--- src/rtl/sat_counter.sv ---
// Saturating up-counter with synchronous clear; clear takes priority over increment.
module sat_counter #(
  parameter int unsigned W = 16
) (
  input  logic         clk,
  input  logic         rst,
  input  logic         inc_i,
  input  logic         clr_i,
  output logic [W-1:0] cnt_o
);

  logic [W-1:0] cnt_q;

  always_ff @(posedge clk) begin
    if (!rst) begin
      cnt_q <= '0;
    end else if (clr_i) begin
      cnt_q <= '0;
    end else if (inc_i && (cnt_q != '1)) begin
      cnt_q <= cnt_q + W'(1);
    end
  end

  assign cnt_o = cnt_q;

endmodule

--- config.mk ---
export PLATFORM = ihp-sg13g2
export DESIGN_NAME = sat_counter
export DESIGN_NICKNAME = d
export VERILOG_FILES = /design/src/rtl/sat_counter.sv
export SDC_FILE = /design/constraint.sdc
export NUM_CORES = 1
export LEC_CHECK = 0
export BUFFER_PORTS_ARGS = -buffer_cell sg13g2_buf_4
export CORE_MARGIN = 24
export CORE_UTILIZATION = 24
export CTS_BUF_LIST = sg13g2_buf_8 sg13g2_buf_16
export DETAILED_ROUTE_END_ITERATION = 8
export HOLD_SLACK_MARGIN = 0.02
export MAX_ROUTING_LAYER = Metal4
export PLACE_DENSITY = 0.42
export SYNTH_ARGS = -nofsm -noshare
export SYNTH_HDL_FRONTEND = slang
export SYNTH_SLANG_ARGS = --single-unit
--- constraint.sdc ---
create_clock -name clk -period 1.28 [get_ports clk]
set_clock_uncertainty 0.05 [all_clocks]
set_input_delay 0.064 -clock clk [delete_from_list [all_inputs] [get_ports clk]]
set_output_delay 0.064 -clock clk [all_outputs]
set_load 0.05 [all_outputs]
-- Word level (Yosys, flattened, before mapping)
Index checks and enable logic that the tools add are counted.
- output and inout port bits: 16
- bits of input ports: 4
- word-level logic and storage cells: 6
- register bits: 16
- reductions and logical operators: 2
- equality and inequality tests: 1
- add/subtract/negate cells: 1
- bitwise gates (word level): 1
- operators by type and width (cell ; number):
    16-bit by 1-bit adder with 16-bit output, second input constant ; 1
    16-bit inequality test, second input constant ; 1
    2-bit OR reduction ; 1
    1-bit logical AND ; 1
    1-bit NOT ; 1

-- Depth between registers and ports, before layout
Gate-level depths: netlist (run 1).
- depth in word-level cells: 2
- gate-level depth with buffers: 5

-- Least setup slack after synthesis (run 1)
Ideal clock, no wire load.
- kind: reg-to-reg
- start point: register cnt_q[5], in the netlist cnt_o[5]
- end point: register cnt_q[10], in the netlist cnt_o[10]
- required time: 1.112 ns
- stages on the path, launching flop included: 5
- path slack: -0.061 ns
- data arrival time: 1.174 ns
- buffers on the path: 0
- clock period less this slack: 1.341 ns
- path through: dfrbpq_1 nand4_1 nor3_2 nand4_1 mux2_1
- longest elaborated chain between the ends: 2
- ends and longest elaborated chain (element ; line ; text):
    start: declaration ; 12 ; logic [W-1:0] cnt_q;
    start signal: assignment ; 20 ; cnt_q <= cnt_q + W'(1);
    branches (longest 2 deep; another with 16-bit by 1-bit adder with 16-bit output) ; - ;
Several ways; the timed one is not identified.
A chain may end at the register's enable or synchronous reset.

-- Worst setup path in the final report (run 1)
- start point: register cnt_q[9], in the netlist cnt_o[9]
- end point: register cnt_q[11], in the netlist cnt_o[11]
The elaborated chain is that of the path after synthesis.

==> results.md, run 1 <==
* Status: finished, final reports clean
* CTS Buf Count at 5
* Crit start category: flop
* Clock network power share at 38.5%
* Routed via count at 773
* Crit path time final at 1148 ps
* Root Driver: buf_8
* Antenna violations before repair at 0
* Post-DP HPWL at 2536 µm
* Highest net fanout along the worst path at 6
* Hold Vio Cnt, Final at 0
* Metal3 wire len at 1469 µm
* Final WL at 3200 µm
* H-Tree Depth at 2
* Metal2 wire length at 1730 µm
* WP depth at 5
* Post-CTS Setup Bufs at 0
* Vias per Instance at 5.331
* Metal4 WL post-DR at 0 µm
* Register bit total from synthesis at 16
* FMAX at 871.2 MHz
* IO Pins at 20
* Die Wd at 129.1 µm
* Clock sink count at 16
* Area of the multi-input gates at 760.2 µm²
* Share of cells above drive strength 1 at 24.14%
* Leading area contributor after synthesis: dfrbpq_1
* Max-slew violations at 0
* Cell Area, Synth at 0.001579 mm²
* Finished Cell Area at 0.002174 mm²
* Post-Syn Instances at 95
* Unrepaired setup endpoints after global routing: false
* Max reg flops at 16
* Largest stage delay, worst path at 270 ps
* Synth cell count leaders: dfrbpq_1 (16), a21oi_1 (13), nand3_1 (11), nor2_1 (9), and2_1 (6)
* Slowest cell on crit path: or3_1
* Core box area at 0.006096 mm²
* Period utilization at 89.67%
* Final setup TNS at 0 ps
* Routed len/inst at 22.07 µm
* Max transition margin at 85.54%
* Final GP Congestion at 0.5501
* Largest net degree at the start of global routing at 9
* Pins over their fanout limit at 0
* Drc violations at 0
* Crit Path Category: flop to flop
* Crit path buffers/inverters at 1
* Worst Tran Pin Value at 362.5 ps
* Sequential power share at 58.8%
* Die area at 0.01667 mm²
* Worst EP arrival at 1120 ps
* Placed cell area at 0.002025 mm²
* Mean Syn Cell Area at 16.62 µm²
* CTS tree: done
* Die height at 129.1 µm
* Final setup vio count at 0
* Req. time, crit path at 1250 ps
* Vias in the first global route at 819
* Comb pwr share at 2.6%
* FILL cells at 418
* Register area at 792.9 µm²
* Reg2reg setup slack at 130 ps
* Antenna-violating nets left at 0
* Top post-synthesis cells by area: dfrbpq_1 (50%), a21oi_1 (7.5%), nand3_1 (6.3%), mux2_1 (4.6%), nor2_1 (4.1%)
* Worst path cell trace: nand3_1 -> or3_1 -> buf_1 -> a21oi_1 -> nand2b_1
* Leak at 0.2521 µW
* Cell family with most CP delay: simple AND/OR/NAND/NOR gates
* Max clock buf depth at 2
* Dpl cells at 135
* 1st-iter DRT viols at 33
* Site Rows at 20
* Port bufs at 19
* Drt pass-1 iters at 4
* Total grt overflow at 0
* HP Class: input pin to flop
* YS warnings at 1
* Worst vdd rail ir drop at 2624 µV
* Cell Int Power at 985.4 µW
* Worst Setup EP: cnt_o[11]
* Critical path endpoint category: flop
* Initial Util at 25.89%
* First-pass GRT wire length at 4989 µm
* Fin util at 35.65%
* Diode count at 0
* Net count reported at finish at 148
* R2R cell count at 5
* Main flop type after synthesis: dfrbpq_1
* Count leader, synth: dfrbpq_1
* Seq/Total Area, Yosys at 49.66%
* Hold_buf cts at 0
* Switching power share of the total at 14.96%
* Reg clk slew, reported paths at 30 ps
* Pwr dens at 533.2 mW/mm²
* Reg-to-Reg End: cnt_o[11]
* Psw at 173.3 µW
* Post-synth cell types at 22
* Crit Reg-Reg Startpoint: cnt_o[9]
* Worst hold slack at 93.69 ps
* CP startpoint: cnt_o[9]
* GRT Total Usage at 4.006%
* PostCTS Resize Cnt at 0
* Maximum capacitance violations at 0
* Area share of the largest cell type after synthesis at 49.66%
* Layout overhead on the synthesized area at 37.70%
* Non-filler instance count after layout at 145
* # Taps at 0
* Clock latency on the worst-skew pair at 140 ps
## layout by cell type (no fill, tap or decap), types with 5 or more instances in the layout
| cell type | count |
|---|---|
| buf_4 | 20 |
| nor2_1 | 9 |
| a21oi_1 | 13 |
| buf_1 | 9 |
| nand3_1 | 11 |
| dfrbpq_2 | 5 |
| dfrbpq_1 | 11 |
| and2_1 | 6 |
| tiehi | 16 |
| buf_8 | 5 |
## stage by stage
step,power (µW),setup WS [ps]
detailed placement,717.7,94.14
global route,1200,5.473
floorplan,704.1,1.599
CTS,1173,84.70
finish,1159,132.2
global placement,718.0,114.9
## power groups by stage
stage | Combinational [µW] | Sequential, µW | Clock, µW
floorplan | 13.7 | 690 | 0
global placement | 30.5 | 688 | 0
detailed placement | 30.2 | 688 | 0
CTS | 30.3 | 682 | 461
global route | 34.8 | 682 | 483
finish | 30.5 | 682 | 447
## cell families after synthesis
family                    after synthesis  synth area share (%)
and+or+nand+nor                        52                 32.87
AOI/OAI and AO/OA                      17                 9.770
DFF                                    16                 49.66
muxes                                   4                 4.598
buffers and inverters                   4                 1.724
xor gates and xnor gates                1                0.9195
other                                   1                0.4598
## cell type report
type | instances | share of cell area [%]
sequential | 16 | 36.48
multi-input combinational | 74 | 34.97
timing repair buffer | 30 | 16.78
clock buffer | 5 | 5.426
tie | 16 | 5.342
clock inverter | 3 | 0.7513
inverter | 1 | 0.2504
## worst register-to-register path: stages, from the launching register on
cell	delay [ps]
dfrbpq_1	220
nand3_1	210
or3_1	270
buf_1	130
a21oi_1	80
nand2b_1	80
## worst min path at each step
stage          slack, ps  cells after the start  start       end
3_3_place_gp         240                      3  inc_i  cnt_o[0]
6_report              90                      3  inc_i  cnt_o[0]
3_5_place_dp         230                      3  inc_i  cnt_o[0]
4_1_cts               90                      3  inc_i  cnt_o[0]
2_1_floorplan        140                      2  inc_i  cnt_o[0]
5_1_grt              100                      3  inc_i  cnt_o[0]
## metal layers
metal / share of wire [%] / up-vias / GRT usage, %
Metal5: 0 / - / -
Metal2: 54 / 332 / 7.017
Metal3: 46 / 0 / 4.769
Metal1: - / 441 / -
Metal4: 0 / 0 / 0
(Power assumes the default switching activity.)
==> run 2: changes to the inputs <==
Settings changed: PLACE_DENSITY 0.42 to 0.44.
Clock period 1.28 ns to 1 ns, I/O delays scaled along.
==> results.md, run 2 (same netlist as run 1, synthesis figures left out) <==
* Status: finished, violations left
* Failing checks: negative setup slack
* Clock latency on the worst-skew pair at 140 ps
* FMAX at 967.2 MHz
* Drc violations at 0
* Die Wd at 129.1 µm
* Worst path most repeated cell: nand3_1
* FILL cells at 401
* IO Pins at 20
* Diode count at 0
* Placed cell area at 0.002248 mm²
* R2R cell count at 5
* Worst EP arrival at 1010 ps
* CTS tree: done
* Slowest cell on crit path: nor4_2
* Finished Cell Area at 0.002453 mm²
* Power Total at 1484 µW
* GRT Total Usage at 4.472%
* Routed via count at 839
* Pins over their fanout limit at 0
* Area of the multi-input gates at 818.3 µm²
* Final GP Congestion at 0.5753
* Root Driver: buf_8
* Total grt overflow at 0
* Share of cells above drive strength 1 at 35.12%
* Die area at 0.01667 mm²
* Crit Reg-Reg Startpoint: cnt_o[1]
* Most common cell after layout, fill and taps aside: buf_1
* Drt pass-1 iters at 2
* Worst path cell trace: nand3_1 -> buf_4 -> nor4_2 -> nand3_1 -> mux2_1
* Max reg flops at 16
* WP depth at 5
* Pwr dens at 604.8 mW/mm²
* Final WS setup at -33.92 ps
* Largest net degree at the start of global routing at 9
* Routed len/inst at 21.51 µm
* Hold Vio Cnt, Final at 0
* Register area at 807.4 µm²
* Clock sink count at 16
* Vias per Instance at 4.994
* 1st-iter DRT viols at 22
* Worst vdd rail ir drop at 3517 µV
* Largest stage delay, worst path at 190 ps
* Worst Setup EP: cnt_o[12]
* Antenna-violating nets left at 0
* Crit path time final at 1034 ps
* H-Tree Depth at 2
* Antenna violations before repair at 0
* Leak at 0.2384 µW
* Port bufs at 19
* Initial Util at 25.89%
* Final WL at 3613 µm
* HP Class: input pin to flop
* Worst Tran Pin Value at 183.9 ps
* Maximum capacitance violations at 0
* Max transition margin at 92.67%
* Vias in the first global route at 926
* Max-slew violations at 0
* Post-DP HPWL at 2953 µm
* First-pass GRT wire length at 5731 µm
* CP startpoint: cnt_o[1]
* Reg-to-Reg End: cnt_o[12]
* Reg clk slew, reported paths at 30 ps
* Req. time, crit path at 970 ps
* Period utilization at 103.4%
* Hold_buf cts at 0
* Most frequent cells in the layout: buf_1 (26), buf_4 (22), tiehi (16), dfrbpq_2 (13), nand3_1 (11)
* Max clock buf depth at 2
* Cell family with most CP delay: simple AND/OR/NAND/NOR gates
* Critical path endpoint category: flop
* Layout overhead on the synthesized area at 55.40%
* CTS Buf Count at 5
* Reg2reg setup slack at -30 ps
* Highest net fanout along the worst path at 3
* Crit path buffers/inverters at 1
* Die height at 129.1 µm
* Net count reported at finish at 172
* # Taps at 0
* Crit start category: flop
* Core box area at 0.006096 mm²
* Unrepaired setup endpoints after global routing: true
* Site Rows at 20
* Final setup vio count at 5
* Crit Path Category: flop to flop
run 2: cell types whose count changed in the layout (fill, tap and decap cells not counted), moves of 2 or more:
cell / delta
nor3_1: -3
buf_1: +17
nor3_2: +3
dfrbpq_2: +8
a21oi_1: -4
buf_4: +2
a21oi_2: +4
buf_2: +4
dfrbpq_1: -8
run 2: worst register-to-register path, stage by stage (launching register included):
cell	delay, ps
dfrbpq_2	180
nand3_1	90
buf_4	100
nor4_2	190
nand3_1	150
mux2_1	160
run 2: where the power goes:
part,total [µW],switching [µW],internal (µW)
combinational,44.1,28.1,16.0
sequential,874,0.661,873
clock,566,192,373
total,1480,221,1260
run 2: area by class of cell:
class / count / area share, %
sequential: 16 / 32.91
timing repair buffer: 54 / 23.52
inverter: 1 / 0.2219
clock inverter: 2 / 0.4438
clock buffer: 5 / 4.808
multi-input combinational: 74 / 33.36
tie: 16 / 4.734
run 2: how the worst min path moves through the flow:
stage          startpoint  slack, ps        to  depth (start not counted)
2_1_floorplan       inc_i        130  cnt_o[0]                          2
3_5_place_dp        inc_i        220  cnt_o[0]                          3
3_3_place_gp        inc_i        210  cnt_o[0]                          3
6_report            inc_i         80  cnt_o[0]                          3
5_1_grt             inc_i         70  cnt_o[0]                          3
4_1_cts             inc_i         70  cnt_o[0]                          3
run 2: through the flow:
step	utilization (%)	instances	hold WS [ps]	TNS, ps	worst slack, ps
2_1_floorplan	-	110	130.1	-2049	-206.6
3_3_place_gp	36.88	158	212.2	-84.38	-28.93
3_5_place_dp	36.88	158	217.7	-236.4	-64.28
4_1_cts	39.73	168	69.51	-250.6	-47.15
5_1_grt	40.24	168	69.08	-924.8	-109.6
6_report	40.24	168	78.21	-137.0	-33.92
run 2: metal layers:
layer   share of wire [%]  global-route usage, %  wire, µm
Metal5                  0                      -         0
Metal4               0.14                      0         5
Metal3                 44                  5.032      1581
Metal2                 56                  8.214      2026
run 2: repair_timing:
action,in CTS,in global routing
setup buffers,3,0
setup endpoints to repair,8,16
gates resized for setup,3,5
pin swaps,10,6
==> run 3: changes to the inputs <==
Clock period 1 ns to 0.9 ns, I/O delays scaled along.
==> results.md, run 3 (same netlist as run 1, synthesis figures left out) <==
* Port bufs at 19
* Status: finished, violations left
* Worst path cell trace: nand4_1 -> buf_4 -> nor3_2 -> buf_2 -> and4_1 -> nor3_2
* Clock sink count at 16
* Die area at 0.01667 mm²
* Site Rows at 20
* Vias per Instance at 5.023
* H-Tree Depth at 2
* Req. time, crit path at 870 ps
* # Taps at 0
* Final setup vio count at 16
* Antenna-violating nets left at 0
* Share of cells above drive strength 1 at 36.57%
* Slowest cell on crit path: dfrbpq_2
* Max reg flops at 16
* Crit path time final at 1050 ps
* FMAX at 952.7 MHz
* CTS tree: done
* Most common cell after layout, fill and taps aside: buf_1
* Vias in the first global route at 943
* Crit Reg-Reg Startpoint: cnt_o[6]
* Dpl ws at -132.8 ps
* Die height at 129.1 µm
* Final GP Congestion at 0.5755
* 1st-iter DRT viols at 32
* Largest stage delay, worst path at 180 ps
* Highest net fanout along the worst path at 5
* Crit start category: flop
* Hold Vio Cnt, Final at 0
* Total grt overflow at 0
* Unrepaired setup endpoints after global routing: true
* Hold Path Stages at 4
* Worst Hold Path EP: cnt_o[0]
* Drc violations at 0
* Period utilization at 116.6%
* Most frequent cells in the layout: buf_1 (30), buf_4 (23), tiehi (16), dfrbpq_2 (13), nand3_1 (11)
* R2R cell count at 6
* Worst vdd rail ir drop at 3754 µV
* Initial Util at 25.89%
* Maximum capacitance violations at 0
* Core box area at 0.006096 mm²
* Final WS setup at -149.7 ps
* Reg-to-Reg End: cnt_o[14]
* Pins over their fanout limit at 0
* Drt pass-1 iters at 6
* Post-DP HPWL at 2933 µm
* Routed len/inst at 20.89 µm
* Reg2reg setup slack at -150 ps
* Reg clk slew, reported paths at 30 ps
* Leak at 0.2368 µW
* Failing checks: negative setup slack
* Hold wc startpoint: inc_i
* Crit Path Category: flop to flop
* IO Pins at 20
* GRT Total Usage at 4.593%
* Net count reported at finish at 179
* Clock latency on the worst-skew pair at 140 ps
* Die Wd at 129.1 µm
* Diode count at 0
* Max transition margin at 88.98%
* Max-slew violations at 0
* Routed via count at 879
* First-pass GRT wire length at 5889 µm
* Antenna violations before repair at 0
* Critical path endpoint category: flop
* Worst EP arrival at 1020 ps
* Final WL at 3656 µm
* Root Driver: buf_8
* Worst path most repeated cell: nor3_2
* Pwr dens at 650.5 mW/mm²
* CTS Buf Count at 5
* HP Class: input pin to flop
* Final setup TNS at -1669 ps
* Worst Tran Pin Value at 276.4 ps
* Largest net degree at the start of global routing at 9
* Max clock buf depth at 2
* Layout overhead on the synthesized area at 61.38%
-- run 3: cell count changes in the layout (fill, tap and decap cells not counted), sizes merged --
cell | before | now
buf | 59 | 66
-- run 3: report_power, final --
group          switching (µW)  total [µW]  internal, µW
clock                     216         631           415
sequential              0.762         971           970
combinational            32.3        55.3          23.0
total                     249        1660          1410
-- run 3: worst max path at each step --
stage / startpoint / endpoint / slack (ps) / cells after the start
floorplan: cnt_o[5] / cnt_o[10] / -310 / 4
global placement: cnt_o[5] / cnt_o[13] / -140 / 6
global route: cnt_o[6] / cnt_o[14] / -210 / 6
finish: cnt_o[6] / cnt_o[14] / -150 / 6
CTS: cnt_o[6] / cnt_o[14] / -140 / 6
detailed placement: cnt_o[5] / cnt_o[13] / -130 / 6
-- run 3: area by class of cell --
type                            count  area [µm²]
Fill cell                         389        3549
Timing Repair Buffer               61       667.7
Clock inverter                      2       10.89
Multi-Input combinational cell     74       821.9
Tie cell                           16       116.1
Clock buffer                        5       117.9
Inverter                            1       5.443
Sequential cell                    16       807.4
-- run 3: timing repair --
action,CTS,global route
gates resized for setup,10,6
setup buffers,3,0
endpoints found under the setup margin,16,16
hold buffers,0,0
pin swaps,9,7
-- run 3: critical path, delay by kind of cell (launching register included) --
kind / cells / cell delay [ps]
buf+inv: 2 / 250
simple gates: 4 / 440
flops: 1 / 180
-- run 3: stage by stage --
step	util (%)	instance area [µm²]	instances	power, µW	hold slack, ps
global route	41.79	2547	175	1716	178.4
detailed placement	37.98	2315	165	1032	290.2
CTS	41.19	2511	175	1673	144.4
floorplan	-	1718	110	1004	125.1
finish	41.79	2547	175	1657	150.9
global placement	37.98	2315	165	1031	282.0
-- run 3: metal layers --
metal / wire length [µm] / vias to the layer above / global-route usage [%]
Metal4: 72 / 0 / 0
Metal1: - / 501 / -
Metal5: 0 / - / -
Metal3: 1552 / 10 / 5.163
Metal2: 2032 / 368 / 8.443
